**config.mk**
```make
export PLATFORM = asap7
export DESIGN_NAME = adc_spi_responder_flat
export DESIGN_NICKNAME = d
export VERILOG_FILES = /design/src/rtl/adc_spi_pkg.sv /design/src/rtl/adc_spi_responder_if.sv /design/src/rtl/spi_pin_sync.sv /design/src/rtl/adc_spi_responder.sv /design/src/flat_wrapper.sv
export SDC_FILE = /design/constraint.sdc
export NUM_CORES = 1
export LEC_CHECK = 0
export ABC_CLOCK_PERIOD_IN_PS = 960
export BUFFER_PORTS_ARGS = -buffer_cell BUFx2_ASAP7_75t_R
export CORE_UTILIZATION = 40
export CORNER = TC
export CTS_BUF_LIST = BUFx2_ASAP7_75t_R
export DETAILED_ROUTE_END_ITERATION = 10
export GPL_ROUTABILITY_DRIVEN = 0
export PLACE_DENSITY = 0.57
export SLEW_MARGIN = 25
export SYNTH_ARGS = -nofsm -noshare
export SYNTH_HDL_FRONTEND = slang
export SYNTH_SLANG_ARGS = --single-unit
```
**constraint.sdc**
```tcl
# times in ps, capacitances in fF
create_clock -name sys_clk -period 960 [get_ports sys_clk]
set_input_delay 96 -clock sys_clk [delete_from_list [all_inputs] [get_ports sys_clk]]
set_output_delay 96 -clock sys_clk [all_outputs]
set_load 2 [all_outputs]
```
**src/rtl/adc_spi_pkg.sv**
```systemverilog
`default_nettype none
// ============================================================================
// Module   : adc_spi_pkg
// Brief    : Shared types and constants for the AD9648-style SPI responder.
// Revision : 1.0 - initial release
// ============================================================================
package adc_spi_pkg;

  // Frame progress through one chip-select window
  typedef enum logic [2:0] {
    ST_IDLE    = 3'd0,
    ST_INSTR   = 3'd1,
    ST_DATA_WR = 3'd2,
    ST_DATA_RD = 3'd3,
    ST_DONE    = 3'd4
  } state_t;

  // Instruction word layout
  localparam int INSTR_LEN    = 16;
  localparam int INSTR_RW_BIT = 15;
  localparam int INSTR_LEN_HI = 14;
  localparam int INSTR_LEN_LO = 13;
  localparam int ADDR_W       = 13;

  localparam logic [ADDR_W-1:0] ADDR_CHIP_ID = 13'h001;

  // W1W0 byte-count field encodings
  localparam logic [1:0] LEN_1      = 2'b00;
  localparam logic [1:0] LEN_2      = 2'b01;
  localparam logic [1:0] LEN_3      = 2'b10;
  localparam logic [1:0] LEN_STREAM = 2'b11;

  // Number of data bytes for a fixed-length frame; streaming returns 0
  function automatic logic [1:0] byte_count(input logic [1:0] len);
    case (len)
      LEN_1:   byte_count = 2'd1;
      LEN_2:   byte_count = 2'd2;
      LEN_3:   byte_count = 2'd3;
      default: byte_count = 2'd0;
    endcase
  endfunction

endpackage
`default_nettype wire

```
**src/rtl/adc_spi_responder_if.sv**
```systemverilog
`default_nettype none
// ============================================================================
// Module   : adc_spi_responder_if
// Brief    : SPI pins plus register-write side band of the ADC responder.
// Revision : 1.0 - initial release
// ============================================================================
interface adc_spi_responder_if;
  import adc_spi_pkg::*;

  logic              csb;
  logic              sclk;
  logic              sdi;
  logic              sdo;
  logic              sdo_oe;
  logic              reg_wr_en;
  logic [ADDR_W-1:0] reg_wr_addr;
  logic [7:0]        reg_wr_data;
  logic              busy;
  logic              frame_error;

  modport master (
    output csb, sclk, sdi,
    input  sdo, sdo_oe, reg_wr_en, reg_wr_addr, reg_wr_data, busy, frame_error
  );

  modport slave (
    input  csb, sclk, sdi,
    output sdo, sdo_oe, reg_wr_en, reg_wr_addr, reg_wr_data, busy, frame_error
  );

endinterface
`default_nettype wire

```
**src/rtl/spi_pin_sync.sv**
```systemverilog
`default_nettype none
// ============================================================================
// Module   : spi_pin_sync
// Brief    : Multi-stage synchronizer for one SPI pin with optional edge
//            detection. Resets low so a csb held low across reset is never
//            mistaken for a fresh frame start.
// Revision : 1.0 - initial release
// ============================================================================
module spi_pin_sync #(
  parameter int STAGES = 2,
  parameter bit EDGES  = 1'b1
) (
  input  wire logic sys_clk,
  input  wire logic reset_n,
  input  wire logic i_pin,
  output logic      o_level,
  output logic      o_rise,
  output logic      o_fall
);

  logic [STAGES-1:0] r_chain;

  // Shift the asynchronous pin through the synchronizer chain
  always_ff @(posedge sys_clk) begin
    if (!reset_n) r_chain <= '0;
    else          r_chain <= {r_chain[STAGES-2:0], i_pin};
  end

  assign o_level = r_chain[STAGES-1];

  generate
    if (EDGES) begin : g_edges
      logic r_prev;

      // Remember the previous synchronized level for edge detection
      always_ff @(posedge sys_clk) begin
        if (!reset_n) r_prev <= 1'b0;
        else          r_prev <= o_level;
      end

      assign o_rise = o_level & ~r_prev;
      assign o_fall = ~o_level & r_prev;
    end else begin : g_no_edges
      assign o_rise = 1'b0;
      assign o_fall = 1'b0;
    end
  endgenerate

endmodule
`default_nettype wire

```
**src/rtl/adc_spi_responder.sv**
```systemverilog
`default_nettype none
// ============================================================================
// Module   : adc_spi_responder
// Brief    : SPI responder emulating the AD9648 serial port register map.
//            Mode 0, MSB first, 16-bit instruction then data bytes with a
//            decrementing address. All pins oversampled in sys_clk.
// Revision : 1.0 - initial release
// ============================================================================
module adc_spi_responder
  import adc_spi_pkg::*;
#(
  parameter int         ADDR_BITS   = 5,
  parameter logic [7:0] CHIP_ID     = 8'h88,
  parameter int         SYNC_STAGES = 2
) (
  input  wire logic           sys_clk,
  input  wire logic           reset_n,
  adc_spi_responder_if.slave  spi
);

  localparam int NUM_REGS = 1 << ADDR_BITS;

  logic w_csb, w_csb_fall, w_unused_csb_rise;
  logic w_sclk, w_sclk_rise, w_sclk_fall;
  logic w_sdi, w_unused_sdi_rise, w_unused_sdi_fall;
  logic w_unused_sclk_level;

  spi_pin_sync #(.STAGES(SYNC_STAGES), .EDGES(1'b1)) u_sync_csb (
    .sys_clk(sys_clk), .reset_n(reset_n), .i_pin(spi.csb),
    .o_level(w_csb), .o_rise(w_unused_csb_rise), .o_fall(w_csb_fall));

  spi_pin_sync #(.STAGES(SYNC_STAGES), .EDGES(1'b1)) u_sync_sclk (
    .sys_clk(sys_clk), .reset_n(reset_n), .i_pin(spi.sclk),
    .o_level(w_sclk), .o_rise(w_sclk_rise), .o_fall(w_sclk_fall));

  spi_pin_sync #(.STAGES(SYNC_STAGES), .EDGES(1'b0)) u_sync_sdi (
    .sys_clk(sys_clk), .reset_n(reset_n), .i_pin(spi.sdi),
    .o_level(w_sdi), .o_rise(w_unused_sdi_rise), .o_fall(w_unused_sdi_fall));

  assign w_unused_sclk_level = w_sclk;

  state_t                r_state, w_next_state;
  logic [3:0]            r_bit_cnt;
  logic [INSTR_LEN-2:0]  r_shift;
  logic [ADDR_W-1:0]     r_addr;
  logic [1:0]            r_bytes_left;
  logic                  r_stream;
  logic                  r_rd_load;
  logic [7:0]            r_sdo_shift;
  logic                  r_sdo, r_sdo_oe;
  logic                  r_wr_en;
  logic [ADDR_W-1:0]     r_wr_addr;
  logic [7:0]            r_wr_data;
  logic                  r_frame_error;
  logic [7:0]            r_regs [NUM_REGS];

  logic [INSTR_LEN-1:0]  w_instr;
  logic                  w_abort, w_instr_done, w_byte_done, w_last_byte;
  logic                  w_addr_in_range;
  logic [7:0]            w_rd_byte;

  assign w_instr         = {r_shift, w_sdi};
  assign w_last_byte     = !r_stream && (r_bytes_left == 2'd1);
  assign w_addr_in_range = (r_addr[ADDR_W-1:ADDR_BITS] == '0);

  // State register
  always_ff @(posedge sys_clk) begin
    if (!reset_n) r_state <= ST_IDLE;
    else          r_state <= w_next_state;
  end

  // Next-state decode plus frame-boundary events; csb high always wins
  always_comb begin
    w_next_state = r_state;
    w_abort      = 1'b0;
    w_instr_done = 1'b0;
    w_byte_done  = 1'b0;
    case (r_state)
      ST_IDLE: begin
        if (w_csb_fall) w_next_state = ST_INSTR;
      end
      ST_INSTR: begin
        if (w_csb) begin
          w_next_state = ST_IDLE;
          w_abort      = 1'b1;
        end else if (w_sclk_rise && r_bit_cnt == 4'(INSTR_LEN - 1)) begin
          w_instr_done = 1'b1;
          w_next_state = w_instr[INSTR_RW_BIT] ? ST_DATA_RD : ST_DATA_WR;
        end
      end
      ST_DATA_WR, ST_DATA_RD: begin
        if (w_csb) begin
          w_next_state = ST_IDLE;
          w_abort      = (r_bit_cnt != 4'd0);
        end else if (w_sclk_rise && r_bit_cnt == 4'd7) begin
          w_byte_done = 1'b1;
          if (w_last_byte) w_next_state = ST_DONE;
        end
      end
      ST_DONE: begin
        if (w_csb) w_next_state = ST_IDLE;
      end
      default: w_next_state = ST_IDLE;
    endcase
  end

  // Read mux: chip ID is fixed, out-of-range addresses read as zero
  always_comb begin
    w_rd_byte = 8'h00;
    if (r_addr == ADDR_CHIP_ID)  w_rd_byte = CHIP_ID;
    else if (w_addr_in_range)    w_rd_byte = r_regs[r_addr[ADDR_BITS-1:0]];
  end

  // Bit/byte counters, shifters, register file and serial output
  always_ff @(posedge sys_clk) begin
    if (!reset_n) begin
      r_bit_cnt     <= '0;
      r_shift       <= '0;
      r_addr        <= '0;
      r_bytes_left  <= '0;
      r_stream      <= 1'b0;
      r_rd_load     <= 1'b0;
      r_sdo_shift   <= '0;
      r_sdo         <= 1'b0;
      r_sdo_oe      <= 1'b0;
      r_wr_en       <= 1'b0;
      r_wr_addr     <= '0;
      r_wr_data     <= '0;
      r_frame_error <= 1'b0;
      for (int i = 0; i < NUM_REGS; i++) r_regs[i] <= 8'h00;
    end else begin
      r_wr_en       <= 1'b0;
      r_frame_error <= w_abort;
      if (r_state == ST_IDLE) begin
        r_bit_cnt <= '0;
        r_rd_load <= 1'b0;
      end else if (w_csb) begin
        r_bit_cnt <= '0;
        r_rd_load <= 1'b0;
        r_sdo     <= 1'b0;
        r_sdo_oe  <= 1'b0;
      end else if (w_sclk_rise && r_state != ST_DONE) begin
        r_shift   <= w_instr[INSTR_LEN-2:0];
        r_bit_cnt <= (w_instr_done || w_byte_done) ? 4'd0 : r_bit_cnt + 4'd1;
        if (w_instr_done) begin
          r_addr       <= w_instr[ADDR_W-1:0];
          r_stream     <= (w_instr[INSTR_LEN_HI:INSTR_LEN_LO] == LEN_STREAM);
          r_bytes_left <= byte_count(w_instr[INSTR_LEN_HI:INSTR_LEN_LO]);
          r_rd_load    <= w_instr[INSTR_RW_BIT];
        end
        if (w_byte_done) begin
          r_addr <= r_addr - 13'd1;
          if (!r_stream) r_bytes_left <= r_bytes_left - 2'd1;
          if (r_state == ST_DATA_WR) begin
            r_wr_en   <= 1'b1;
            r_wr_addr <= r_addr;
            r_wr_data <= w_instr[7:0];
            if (w_addr_in_range && r_addr != ADDR_CHIP_ID)
              r_regs[r_addr[ADDR_BITS-1:0]] <= w_instr[7:0];
          end else if (!w_last_byte) begin
            r_rd_load <= 1'b1;
          end
        end
      end else if (w_sclk_fall && r_state == ST_DATA_RD) begin
        if (r_rd_load) begin
          r_sdo       <= w_rd_byte[7];
          r_sdo_shift <= {w_rd_byte[6:0], 1'b0};
          r_sdo_oe    <= 1'b1;
          r_rd_load   <= 1'b0;
        end else begin
          r_sdo       <= r_sdo_shift[7];
          r_sdo_shift <= {r_sdo_shift[6:0], 1'b0};
        end
      end
    end
  end

  assign spi.sdo         = r_sdo;
  assign spi.sdo_oe      = r_sdo_oe;
  assign spi.reg_wr_en   = r_wr_en;
  assign spi.reg_wr_addr = r_wr_addr;
  assign spi.reg_wr_data = r_wr_data;
  assign spi.busy        = (r_state != ST_IDLE);
  assign spi.frame_error = r_frame_error;

endmodule
`default_nettype wire

```
**src/flat_wrapper.sv**
```systemverilog
// flat-port wrapper written by rule: the top's interface ports become plain ports
module adc_spi_responder_flat import adc_spi_pkg::*;
#(
  parameter int         ADDR_BITS   = 5,
  parameter logic [7:0] CHIP_ID     = 8'h88,
  parameter int         SYNC_STAGES = 2
)
  (sys_clk, reset_n, spi_csb, spi_sclk, spi_sdi, spi_sdo, spi_sdo_oe, spi_reg_wr_en, spi_reg_wr_addr, spi_reg_wr_data, spi_busy, spi_frame_error);
  adc_spi_responder_if spi_i ();
  input  wire logic sys_clk;
  input  wire logic reset_n;
  input wire logic [$bits(spi_i.csb)-1:0] spi_csb;
  input wire logic [$bits(spi_i.sclk)-1:0] spi_sclk;
  input wire logic [$bits(spi_i.sdi)-1:0] spi_sdi;
  output wire logic [$bits(spi_i.sdo)-1:0] spi_sdo;
  output wire logic [$bits(spi_i.sdo_oe)-1:0] spi_sdo_oe;
  output wire logic [$bits(spi_i.reg_wr_en)-1:0] spi_reg_wr_en;
  output wire logic [$bits(spi_i.reg_wr_addr)-1:0] spi_reg_wr_addr;
  output wire logic [$bits(spi_i.reg_wr_data)-1:0] spi_reg_wr_data;
  output wire logic [$bits(spi_i.busy)-1:0] spi_busy;
  output wire logic [$bits(spi_i.frame_error)-1:0] spi_frame_error;
  assign spi_i.csb = spi_csb;
  assign spi_i.sclk = spi_sclk;
  assign spi_i.sdi = spi_sdi;
  assign spi_sdo = spi_i.sdo;
  assign spi_sdo_oe = spi_i.sdo_oe;
  assign spi_reg_wr_en = spi_i.reg_wr_en;
  assign spi_reg_wr_addr = spi_i.reg_wr_addr;
  assign spi_reg_wr_data = spi_i.reg_wr_data;
  assign spi_busy = spi_i.busy;
  assign spi_frame_error = spi_i.frame_error;
  adc_spi_responder #(.ADDR_BITS(ADDR_BITS), .CHIP_ID(CHIP_ID), .SYNC_STAGES(SYNC_STAGES)) u_core (.sys_clk(sys_clk), .reset_n(reset_n), .spi(spi_i));
endmodule
```
# --- Yosys cells after proc, flatten, opt, wreduce, memory -nomap -nowiden ---
# Memories as Yosys holds them, arrays and structs flattened. A register that Yosys moved wholly into a read port is not among the register bits.
# Cells that the tools add are included.
totals:
  output_inout_bits: 26
  reg_bits: 80
  ramBits: 256
  word_cells: 138
  mem_count: 1
memory_table:
  columns: ["name", "depth", "word_bits", "rd", "rd_clocked_by_memory_dff", "write_ports", "line", "rtl"]
  rows:
  - ["u_core.r_regs", 32, 8, 1, 1, 32, "adc_spi_responder.sv:55", "logic [7:0] r_regs [NUM_REGS];"]
classes:
  bitwise: 10
  n_reduce_logical: 29
  add_sub_neg: 3
  mux: 57
  eq_ne: 19
op_table:
  columns: ["op", "n"]
  rows:
  - ["$mux W1", 34]
  - ["$mux W8", 4]
  - ["$mux W13", 2]
  - ["$mux W3", 7]
  - ["$reduce_and A4 Y1", 4]
  - ["$mux W5", 3]
  - ["$eq A13 B1 Y1 const B", 1]
  - ["$ne A13 B1 Y1 const B", 1]
  - ["$sub A13 B1 Y13 const B", 1]
  - ["$pmux W3 S4", 1]
  - ["$reduce_and A5 Y1", 2]
  - ["$ne A3 B2 Y1 const B", 3]
  - ["$logic_not A8 Y1", 1]
  - ["$reduce_bool A2 Y1", 4]
  - ["$reduce_or A8 Y1", 1]
  - ["$not A1 Y1", 7]
  - ["$eq A3 B2 Y1 const B", 2]
  - ["$logic_and A1 B1 Y1", 6]
  - ["$mux W2", 3]
  - ["$ne A2 B2 Y1 const B", 3]
  - ["$pmux W2 S3", 1]
  - ["$reduce_and A3 Y1", 2]
  - ["$reduce_or A5 Y1", 1]
  - ["$add A4 B1 Y4 const B", 1]
  - ["19 further kinds", 23]

# --- Logic depth before layout (Yosys ltp) ---
# Gate-level depths: netlist of the first run.
logic_depth:
  depth_word: 14
  depth_mapped: 10
  depth_no_buf: 8

# --- Modules after synthesis ---
# A second synthesis of the first run with hierarchy kept.
unflattened:
  cells_unflattened: 1834
  area_unflattened_um2: 233.499
modules_own_cells:
  columns: ["mod", "seq_area_each_um2", "area_per_inst_um2", "cells_per_inst", "n_inst"]
  rows:
  - ["adc_spi_responder", 94.478, 229.212, 1805, 1]
  - ["spi_pin_sync (u_core.u_sync_csb ...)", 0.875, 1.560, 10, 2]
  - ["spi_pin_sync (u_core.u_sync_sdi)", 0.583, 1.166, 9, 1]

# --- Least setup slack after synthesis of the first run ---
# OpenSTA, ideal clock, no wires.
synth_timing:
  kind: "in2reg"
  startpoint: "input reset_n"
  endpoint: "memory u_core.r_regs[26][4]"
  setup_time_ps: 21.3
  required_ps: 938.7
  arrival_ps: 355.2
  cell_stages: 8
  path_slack_ps: 583.5
  n_path_buf: 2
  cell_sequence: "BUFx2 -> NAND2x1 -> OR5x1 -> OR3x2 -> OR4x1 -> OR2x2 -> BUFx2 -> OAI21x1"
synth_rtl:
  columns: ["item", "line", "rtl"]
  rows:
  - ["start: declaration", "flat_wrapper.sv:11", "input wire logic reset_n;"]
  - ["end: declaration", "adc_spi_responder.sv:55", null]

==> results of run 1 <==
-- final cells by class --
cell class | count | area (sq um) | share of cell area (%)
clock buffers | 93 | 6.78 | 2.83
clock inverters | 9 | 0.554 | 0.232
inverters | 175 | 7.73 | 3.23
multi-input cells | 1168 | 116 | 48.3
flip-flops and latches | 332 | 96.9 | 40.5
well taps | 176 | 5.13 | 2.15
repair buffers | 60 | 6.60 | 2.76
-- repair_timing --
item,CTS,global route
hold endpoints to repair,3,3
setup buffers,0,0
hold buffers,3,3
-- per-stage QoR --
step | utilization, % | area, sq um
after floorplan | - | 231
after global placement | 40.2 | 229
after detailed placement | 40.3 | 230
after CTS | 41.6 | 237
after global routing | 42.0 | 239
final | 42.0 | 239
-- cell usage after synthesis (2+ instances only) --
cell,count
INVx1,174
OA211x2,162
NOR2x1,27
AO21x1,116
AO21x2,15
OR2x2,19
AND2x2,58
AO32x1,11
OR5x1,3
NAND2x2,10
DFFHQNx1,332
BUFx3,3
AOI22x1,9
NAND2x1,154
AND3x1,123
AND5x1,2
BUFx6f,5
OR4x1,10
OR3x1,219
AO221x1,2
OA21x2,21
AOI21x1,7
AND2x4,5
BUFx2,140
OAI21x1,180
AND4x1,8
-- kinds of logic (layout without fill, tap and decap cells) --
family | Yosys count | in the layout | synth area share, %
flip-flops | 332 | 332 | 41.8
XOR/XNOR | 2 | 2 | 0.139
AND/OR/NAND/NOR | 640 | 640 | 24.8
AO/OA/AOI/OAI | 526 | 526 | 25.0
buffers and inverters | 324 | 337 | 8.21
-- power by group --
part           internal (mW)  switching, mW
combinational         0.0159         0.0373
sequential             0.412        0.00390
clock                 0.0973          0.153
-- per-layer routing --
layer  GRT usage (%)  routed length, um  vias up
M1                 -                  -     6257
M2              25.7               2420     9509
M3              20.6               2880      986
M4              2.18                521       95
M5              1.43                 91        0
M6                 0                  0        0
M7                 0                  0        -
-- registers in the layout (all words and copies together), names as in the netlist, 2 cells and up, named ones only --
name and cells:
u_core.r_regs 248, u_core.r_shift 15, u_core.r_addr 13, u_core.spi.reg_wr_addr 13, u_core.spi.reg_wr_data 8, u_core.r_sdo_shift 7, u_core.r_bit_cnt 4, u_core.r_state 3
u_core.r_bytes_left 2, u_core.u_sync_csb.r_chain 2, u_core.u_sync_sclk.r_chain 2, u_core.u_sync_sdi.r_chain 2
-- path summary, 6_finish.rpt --
kind | start | endpoint | slack (ps) | depth (start not counted)
setup reg to reg | register | u_core.r_sdo_shift[2] | 348 | 9
setup / recovery | register | u_core.r_sdo_shift[2] | 348 | 9
hold reg to reg | u_core.u_sync_sclk.r_chain[0] | u_core.u_sync_sclk.r_chain[1] | 44 | 1
hold / removal | reset_n | u_core.u_sync_csb.r_chain[0] | 27 | 2
-- worst max-delay path: stages (launching register included) --
cell	delay [ps]
DFFHQNx3	117
BUFx10	45
BUFx24	29
BUFx24	61
OA211x2	95
OA21x2	27
AO32x1	32
OA21x2	25
AO221x1	27
OA211x2	35
==> run metrics, run 1 <==
CTS sink count=332; Max Slew Vio Count=0; startpoint types=register; FP Rows=88; Ant. Diodes=0; Post-Route WL=5.91 mm; final worst slack=348 ps; Max Cap Viol=0; Core Area=570 sq um; fillers=2,855; Die W=26.1 um; required time worst endpoint=1062 ps; Syn Inst Count=1,824; Setup TNS=0 ps; Seq/Total Area, Yosys=41.8%; vias in the first global route=14,400; post-DP HPWL=3.61 mm; Slew HR=27.1%; Ys Warns=1; GRT Residual Overflow=0; GR Util All Layers=10.3%; period utilisation layout=63.7%; CTS Buffer Depth=3; Clock H-tree levels=2; leading area contributor after synthesis=DFFHQNx1; clk root buf=BUFx2; peak supply drop=0.701 mV; pwr/cell area=3010 mW/mm^2; Clk Latency, worst-skew pair=113 ps; CTS buffer count=59; starting density of the core=40.6%; Tot Pwr=0.720 mW; I/O pin cnt=31; Final Non-Filler Cells=2,013; Critical Path End Type=register; RSZ-0062 raised after global routing=no; wire per inst=2.93 um; synth unique cells=35; port bufs=30; Hold WS=26.7 ps; Die Area=679 sq um; Max Clk Rate=1.63 GHz; DRT antenna net count=0; Post-synth ARST share=0%; dpl cells=1,900; largest net degree at the start of global routing=173; Worst EP arrival=714 ps; commonest non-fill, non-tap cell in the layout=DFFHQNx1; drc violations=0; Initial DRC Count=396; Final Setup Violations=0; syn_nets=1,829; CTS tree=built; Die Y=26.1 um; cells taking the most area after synthesis=DFFHQNx1, OAI21x1, OR3x1; outcome=completed; area share of the largest cell type after synthesis=41.8%; cell area after synthesis=231 sq um; drt pass-1 iters=4; leak pwr=243 nW; Crit Path Max Fanout=90; top_reg_cell synth=DFFHQNx1; Yosys reg bits=332; Slew @ Worst Pin=233 ps; Vias=16,800; # resized after CTS=0; Layout area overhead=3.40%; commonest cells after routing, fill and taps aside=DFFHQNx1, OR3x1, OAI21x1; Post-layout nets=1,801; Hold Violations, Final=0; DP Worst Slack=471 ps; Final min period=612 ps; Crit Path Category=register to register; Final Skew=10.7 ps; Avg Cell Area, Syn=0.127 sq um; share of cells above drive strength 1=25.2%; CTS clk-pin slew, worst paths=25 ps; HP Class=input pin to register; vias per cell=8.37; first-pass GRT wire length=8.61 mm
No activity file was read; power rests on OpenSTA's default activity.
==> inputs of run 2 (changes only) <==
Settings changed: ABC_AREA from default to 1, ABC_CLOCK_PERIOD_IN_PS 960 to 535, PLACE_DENSITY 0.57 to 0.59.
Clock period 960 ps to 535 ps, I/O delays scaled along.
==> run 2 against run 1 <==
Effect of this change:
- sequential power up 81%
- maximum frequency up 36%
- count of clock-buffer cells in the layout up 1
- first-iteration DRC count down 20%
==> run metrics, run 2 <==
outcome=completed (unchanged); Final Skew=15.7 ps (was 10.7 ps); FP Rows=94 (was 88); required time worst endpoint=627 ps (was 1062 ps); Clk network pwr share=33.6% (was 34.8%); Sw Ratio=29.1% (was 27.0%); CTS buffer count=60 (was 59); synth unique cells=42 (was 35); Ys Warns=1 (unchanged); drt pass-1 iters=4 (unchanged); Comb power frac=10.8% (was 7.4%); Post-synth ARST share=0% (unchanged); Slew @ Worst Pin=232 ps (was 233 ps); WL M4=458 um (was 521 um); starting density of the core=40.4% (was 40.6%); Avg Cell Area, Syn=0.142 sq um (was 0.127 sq um); Syn Inst Count=1,845 (was 1,824); leading area contributor after synthesis=DFFHQNx1 (unchanged); peak supply drop=1.38 mV (was 0.701 mV); DP Worst Slack=92.3 ps (was 471 ps); share of cells above drive strength 1=20.0% (was 25.2%); I/O pin cnt=31 (unchanged); vias in the first global route=15,300 (was 14,400); Switch Pwr=0.394 mW (was 0.194 mW); syn_nets=1,850 (was 1,829); internal power=0.960 mW (was 0.525 mW); Crit Path Max Fanout=69 (was 90); Clk Latency, worst-skew pair=117 ps (was 113 ps); cell count of the worst hold path=6 (was 2); Die W=27.6 um (was 26.1 um); Hold Violations, Final=0 (unchanged); cell area after synthesis=261 sq um (was 231 sq um); CTS sink count=332 (unchanged); Seq/Total Area, Yosys=37.1% (was 41.8%); Yosys reg bits=332 (unchanged); Core Area=647 sq um (was 570 sq um); largest net degree at the start of global routing=80 (was 173); RSZ-0062 raised after global routing=no (unchanged); startpoint types=register (unchanged); Clock H-tree levels=2 (unchanged); Vias=17,000 (was 16,800); Initial DRC Count=317 (was 396); DRT antenna net count=0 (unchanged); GRT Residual Overflow=0 (unchanged); Slew HR=27.4% (was 27.1%); sequential share of power=55.5% (was 57.8%); Worst EP arrival=542 ps (was 714 ps); most numerous cell in the Yosys netlist=OAI21x1 (was DFFHQNx1); port bufs=30 (unchanged); CTS tree=built (unchanged); top_reg_cell synth=DFFHQNx1 (unchanged); Most flops, register=u_core.r_regs (unchanged); Final Non-Filler Cells=2,123 (was 2,013); Tot Pwr=1.35 mW (was 0.720 mW); period utilisation layout=84.2% (was 63.7%); commonest cells after routing, fill and taps aside=OAI21x1, DFFHQNx1, NAND3x1 (was DFFHQNx1, OR3x1, OAI21x1); Die Y=27.6 um (was 26.1 um); R2R depth=9 (unchanged); M3 WL=2.87 mm (was 2.88 mm); final worst slack=84.3 ps (was 348 ps); CTS Buffer Depth=3 (unchanged); Max Cap Viol=0 (unchanged); pwr/cell area=5010 mW/mm^2 (was 3010 mW/mm^2); Layout area overhead=3.43% (was 3.40%); clk root buf=BUFx2 (unchanged); Max Slew Vio Count=0 (unchanged); CTS clk-pin slew, worst paths=27 ps (was 25 ps); Post-layout nets=1,849 (was 1,801); Die Area=759 sq um (was 679 sq um); Final Setup Violations=0 (unchanged); leak pwr=247 nW (was 243 nW); drc violations=0 (unchanged); Post-Route WL=5.98 mm (was 5.91 mm); first-pass GRT wire length=8.97 mm (was 8.61 mm); Critical Path End Type=register (unchanged); cells taking the most area after synthesis=DFFHQNx1, NAND3x1, OAI21x1 (was DFFHQNx1, OAI21x1, OR3x1); dpl cells=2,004 (was 1,900); wire per inst=2.82 um (was 2.93 um); area share of the largest cell type after synthesis=37.1% (was 41.8%); Ant. Diodes=0 (unchanged); Hold WS=22.7 ps (was 26.7 ps); Max Clk Rate=2.22 GHz (was 1.63 GHz); HP Class=input pin to register (unchanged); vias per cell=7.99 (was 8.37); top flop regs=u_core.r_regs: 248 flops, u_core.r_shift: 15 flops (unchanged); M2 wire length=2.54 mm (was 2.42 mm); number of flip-flops in the largest register=248 (unchanged); GR Util All Layers=9.38% (was 10.3%); post-DP HPWL=3.74 mm (was 3.61 mm); commonest non-fill, non-tap cell in the layout=OAI21x1 (was DFFHQNx1); Crit Path Category=register to register (unchanged); Setup TNS=0 ps (unchanged); Commonest cells post-synth=OAI21x1, DFFHQNx1, NAND3x1 (was DFFHQNx1, OR3x1, OAI21x1); Final min period=451 ps (was 612 ps)
[run 2: cell count changes in the layout (fill, tap and decap cells not counted), sizes merged, moves of 13 or more]
cell,change
NAND2,-55
AND3,-107
AOI21,+91
AO21,+30
OA211,-122
OAI21,+161
OR3,-203
OR2,-13
NAND3,+258
NOR2,+28
INV,-53
BUF,+34
OA21,+16
[run 2: metal layers]
| metal | vias to the layer above | GRT usage, % | part of all wire, % |
|---|---|---|---|
| M1 | 6369 | - | - |
| M2 | 9687 | 23.5 | 42 |
| M3 | 808 | 18.6 | 48 |
| M4 | 105 | 1.91 | 7.7 |
| M5 | 2 | 1.69 | 1.9 |
| M6 | 0 | 0 | 0 |
| M7 | - | 0 | 0 |
[run 2: what timing repair did]
item	CTS	global route
setup buffers	0	0
gates resized for setup	0	0
hold endpoints to repair	7	1
hold buffers	13	1
[run 2: worst max-delay path, stage by stage, from the launching register on]
cell,delay (ps)
DFFHQNx3,111
INVx4,88
BUFx6f,57
AO21x1,31
OA21x2,26
AOI21x1,18
OAI21x1,17
NAND2x1,27
NAND2x1,17
AOI21x1,14
[run 2: final cells by class]
class | count | area [sq um]
fill | 3148 | 377
multi-input combinational | 1237 | 145
sequential | 332 | 96.9
timing repair buffer | 93 | 8.21
tap | 236 | 6.88
clock buffer | 94 | 6.85
inverter | 120 | 5.60
clock inverter | 11 | 0.671
[run 2: final timing paths]
path	start	end	slack (ps)
worst max register to register	register	u_core.r_sdo_shift[7]	84
worst min register to register	u_core.u_sync_csb.r_chain[0]	u_core.u_sync_csb.r_chain[1]	44
worst min-delay path	spi_sclk	u_core.u_sync_sclk.r_chain[0]	23
worst max-delay path	register	u_core.r_sdo_shift[7]	84
[run 2: power by group through the flow]
| stage | combinational (mW) | sequential, mW | clock, mW |
|---|---|---|---|
| global placement | 0.144 | 0.784 | 0 |
| finish | 0.147 | 0.752 | 0.456 |
| CTS | 0.147 | 0.752 | 0.463 |
| floorplan | 0.128 | 0.780 | 0 |
| detailed placement | 0.145 | 0.784 | 0 |
| global route | 0.153 | 0.752 | 0.491 |
[run 2: per-stage QoR]
stage	instance area [sq um]	utilization, %
after floorplan	261	-
after global placement	262	40.4
after detailed placement	262	40.4
after CTS	270	41.8
after global routing	270	41.8
final	270	41.8
[run 2: kinds of logic after synthesis]
kind of cell	count (synthesis)	synth area share (%)
AO/OA/AOI/OAI	695	29.3
AND/OR/NAND/NOR	536	25.9
XOR/XNOR	6	0.368
buffers and inverters	276	7.39
flip-flops	332	37.1
==> inputs of run 3 (changes only) <==
Settings changed: ABC_CLOCK_PERIOD_IN_PS 535 to 464, PLACE_DENSITY 0.59 to 0.57.
Clock period 535 ps to 464 ps, I/O delays scaled along.
==> run 3 against run 2 <==
Effect of this change:
- global-route usage down 0.083 points
- first-iteration DRC count is 11% lower
- non-clock buffer count increased by 12
- clock power rose by 10%
- core utilization rose by 0.16 points
==> run metrics, run 3 (synthesis results as in run 2) <==
outcome=completed (unchanged); Ant. Diodes=0 (unchanged); post-DP HPWL=3.83 mm (was 3.74 mm); wire per inst=2.79 um (was 2.82 um); final worst slack=32.3 ps (was 84.3 ps); Worst EP arrival=533 ps (was 542 ps); commonest cells after routing, fill and taps aside=OAI21x1, DFFHQNx1, NAND3x1 (unchanged); clk root buf=BUFx2 (unchanged); Post-Route WL=5.92 mm (was 5.98 mm); share of cells above drive strength 1=20.1% (was 20.0%); HP Class=input pin to register (unchanged); Final min period=432 ps (was 451 ps); Core Area=647 sq um (unchanged); fillers=3,163 (was 3,148); top flop regs=u_core.r_regs: 248 flops, u_core.r_shift: 15 flops (unchanged); number of flip-flops in the largest register=248 (unchanged); Slew @ Worst Pin=232 ps (about the same); Slew HR=27.6% (was 27.4%); Hold Violations, Final=0 (unchanged); Crit Path Max Fanout=37 (was 69); starting density of the core=40.4% (unchanged); largest net degree at the start of global routing=73 (was 80); Max Cap Viol=0 (unchanged); Tot Pwr=1.54 mW (was 1.35 mW); first-pass GRT wire length=8.95 mm (was 8.97 mm); GRT Residual Overflow=0 (unchanged); DP Worst Slack=63.3 ps (was 92.3 ps); required time worst endpoint=566 ps (was 627 ps); drt pass-1 iters=6 (was 4); Die W=27.6 um (unchanged); Max Slew Vio Count=0 (unchanged); I/O pin cnt=31 (unchanged); Clk Latency, worst-skew pair=115 ps (was 117 ps); pwr/cell area=5680 mW/mm^2 (was 5010 mW/mm^2); Hold Buf Count CTS=14 (was 13); Die Y=27.6 um (unchanged); Layout area overhead=3.83% (was 3.43%); vias per cell=7.90 (was 7.99); # resized after CTS=0 (unchanged); CTS buffer count=60 (unchanged); Final Setup Violations=0 (unchanged); Clock H-tree levels=2 (unchanged); drc violations=0 (unchanged); Final Skew=13.2 ps (was 15.7 ps); Critical Path End Type=register (unchanged); period utilisation layout=93.0% (was 84.2%); post-CTS setup buffers=0 (unchanged); commonest non-fill, non-tap cell in the layout=OAI21x1 (unchanged); Vias=16,800 (was 17,000); Setup TNS=0 ps (unchanged); RSZ-0062 raised after global routing=no (unchanged); Post-layout nets=1,861 (was 1,849); Max Clk Rate=2.32 GHz (was 2.22 GHz); leak pwr=250 nW (was 247 nW); Crit Path Category=register to register (unchanged); CTS sink count=332 (unchanged); GR Util All Layers=9.29% (was 9.38%); CTS clk-pin slew, worst paths=27 ps (about the same); FP Rows=94 (unchanged); Post-Layout Inst Area=271 sq um (was 270 sq um); Initial DRC Count=281 (was 317); CTS Buffer Depth=3 (unchanged); DRT antenna net count=0 (unchanged); Most flops, register=u_core.r_regs (unchanged); Hold WS=32.2 ps (was 22.7 ps); Area after DPL=263 sq um (was 262 sq um); peak supply drop=1.46 mV (was 1.38 mV); vias in the first global route=15,500 (was 15,300); startpoint types=register (unchanged); CTS tree=built (unchanged); Die Area=759 sq um (unchanged); port bufs=30 (unchanged)
## run 3: final timing paths
kind / to / depth (start not counted) / from / slack, ps
max: u_core.r_regs[19][0] / 10 / u_core.r_state[0] / 32
max reg2reg: u_core.r_regs[19][0] / 10 / u_core.r_state[0] / 32
min reg2reg: u_core.u_sync_sclk.r_chain[1] / 1 / u_core.u_sync_sclk.r_chain[0] / 49
min: u_core.r_state[0] / 7 / reset_n / 32
## run 3: power by group
part | leakage (nW) | internal (mW) | switching, mW
sequential | 72.8 | 0.856 | 0.0114
clock | 6.39 | 0.189 | 0.313
combinational | 171 | 0.0486 | 0.122
total | 250 | 1.09 | 0.446
## run 3: stage by stage
stage,util [%],std cells
global placement,40.6,2010
floorplan,-,1845
detailed placement,40.6,2010
CTS,41.8,2120
finish,41.9,2126
global route,41.9,2126
## run 3: layer usage
metal / share of wire (%) / routed length, um / vias up / track usage (%)
M7: 0 / 0 / - / 0
M6: 0 / 0 / 0 / 0
M5: 2.1 / 125 / 2 / 1.66
M4: 6.7 / 399 / 96 / 1.98
M3: 49 / 2880 / 668 / 18.6
M2: 43 / 2520 / 9636 / 23.0
M1: - / - / 6384 / -
## run 3: critical path, cell delays in order, from the launching register on
cell and delay, ps:
DFFHQNx1 89, INVx2 24, NOR2x2 29, NOR2x2 26, INVx3 21, NOR2x2 15
NAND3x2 31, NOR3x2 32, BUFx6f 33, NAND3x1 45, OAI21x1 17
## run 3: area by class of cell
class	instances	area, sq um	share of cell area, %
Multi-Input combinational cell	1237	145	53.5
Sequential cell	332	96.9	35.7
Timing Repair Buffer	105	9.94	3.67
Tap cell	236	6.88	2.54
Clock buffer	87	6.34	2.34
Inverter	120	5.58	2.06
Clock inverter	9	0.525	0.194
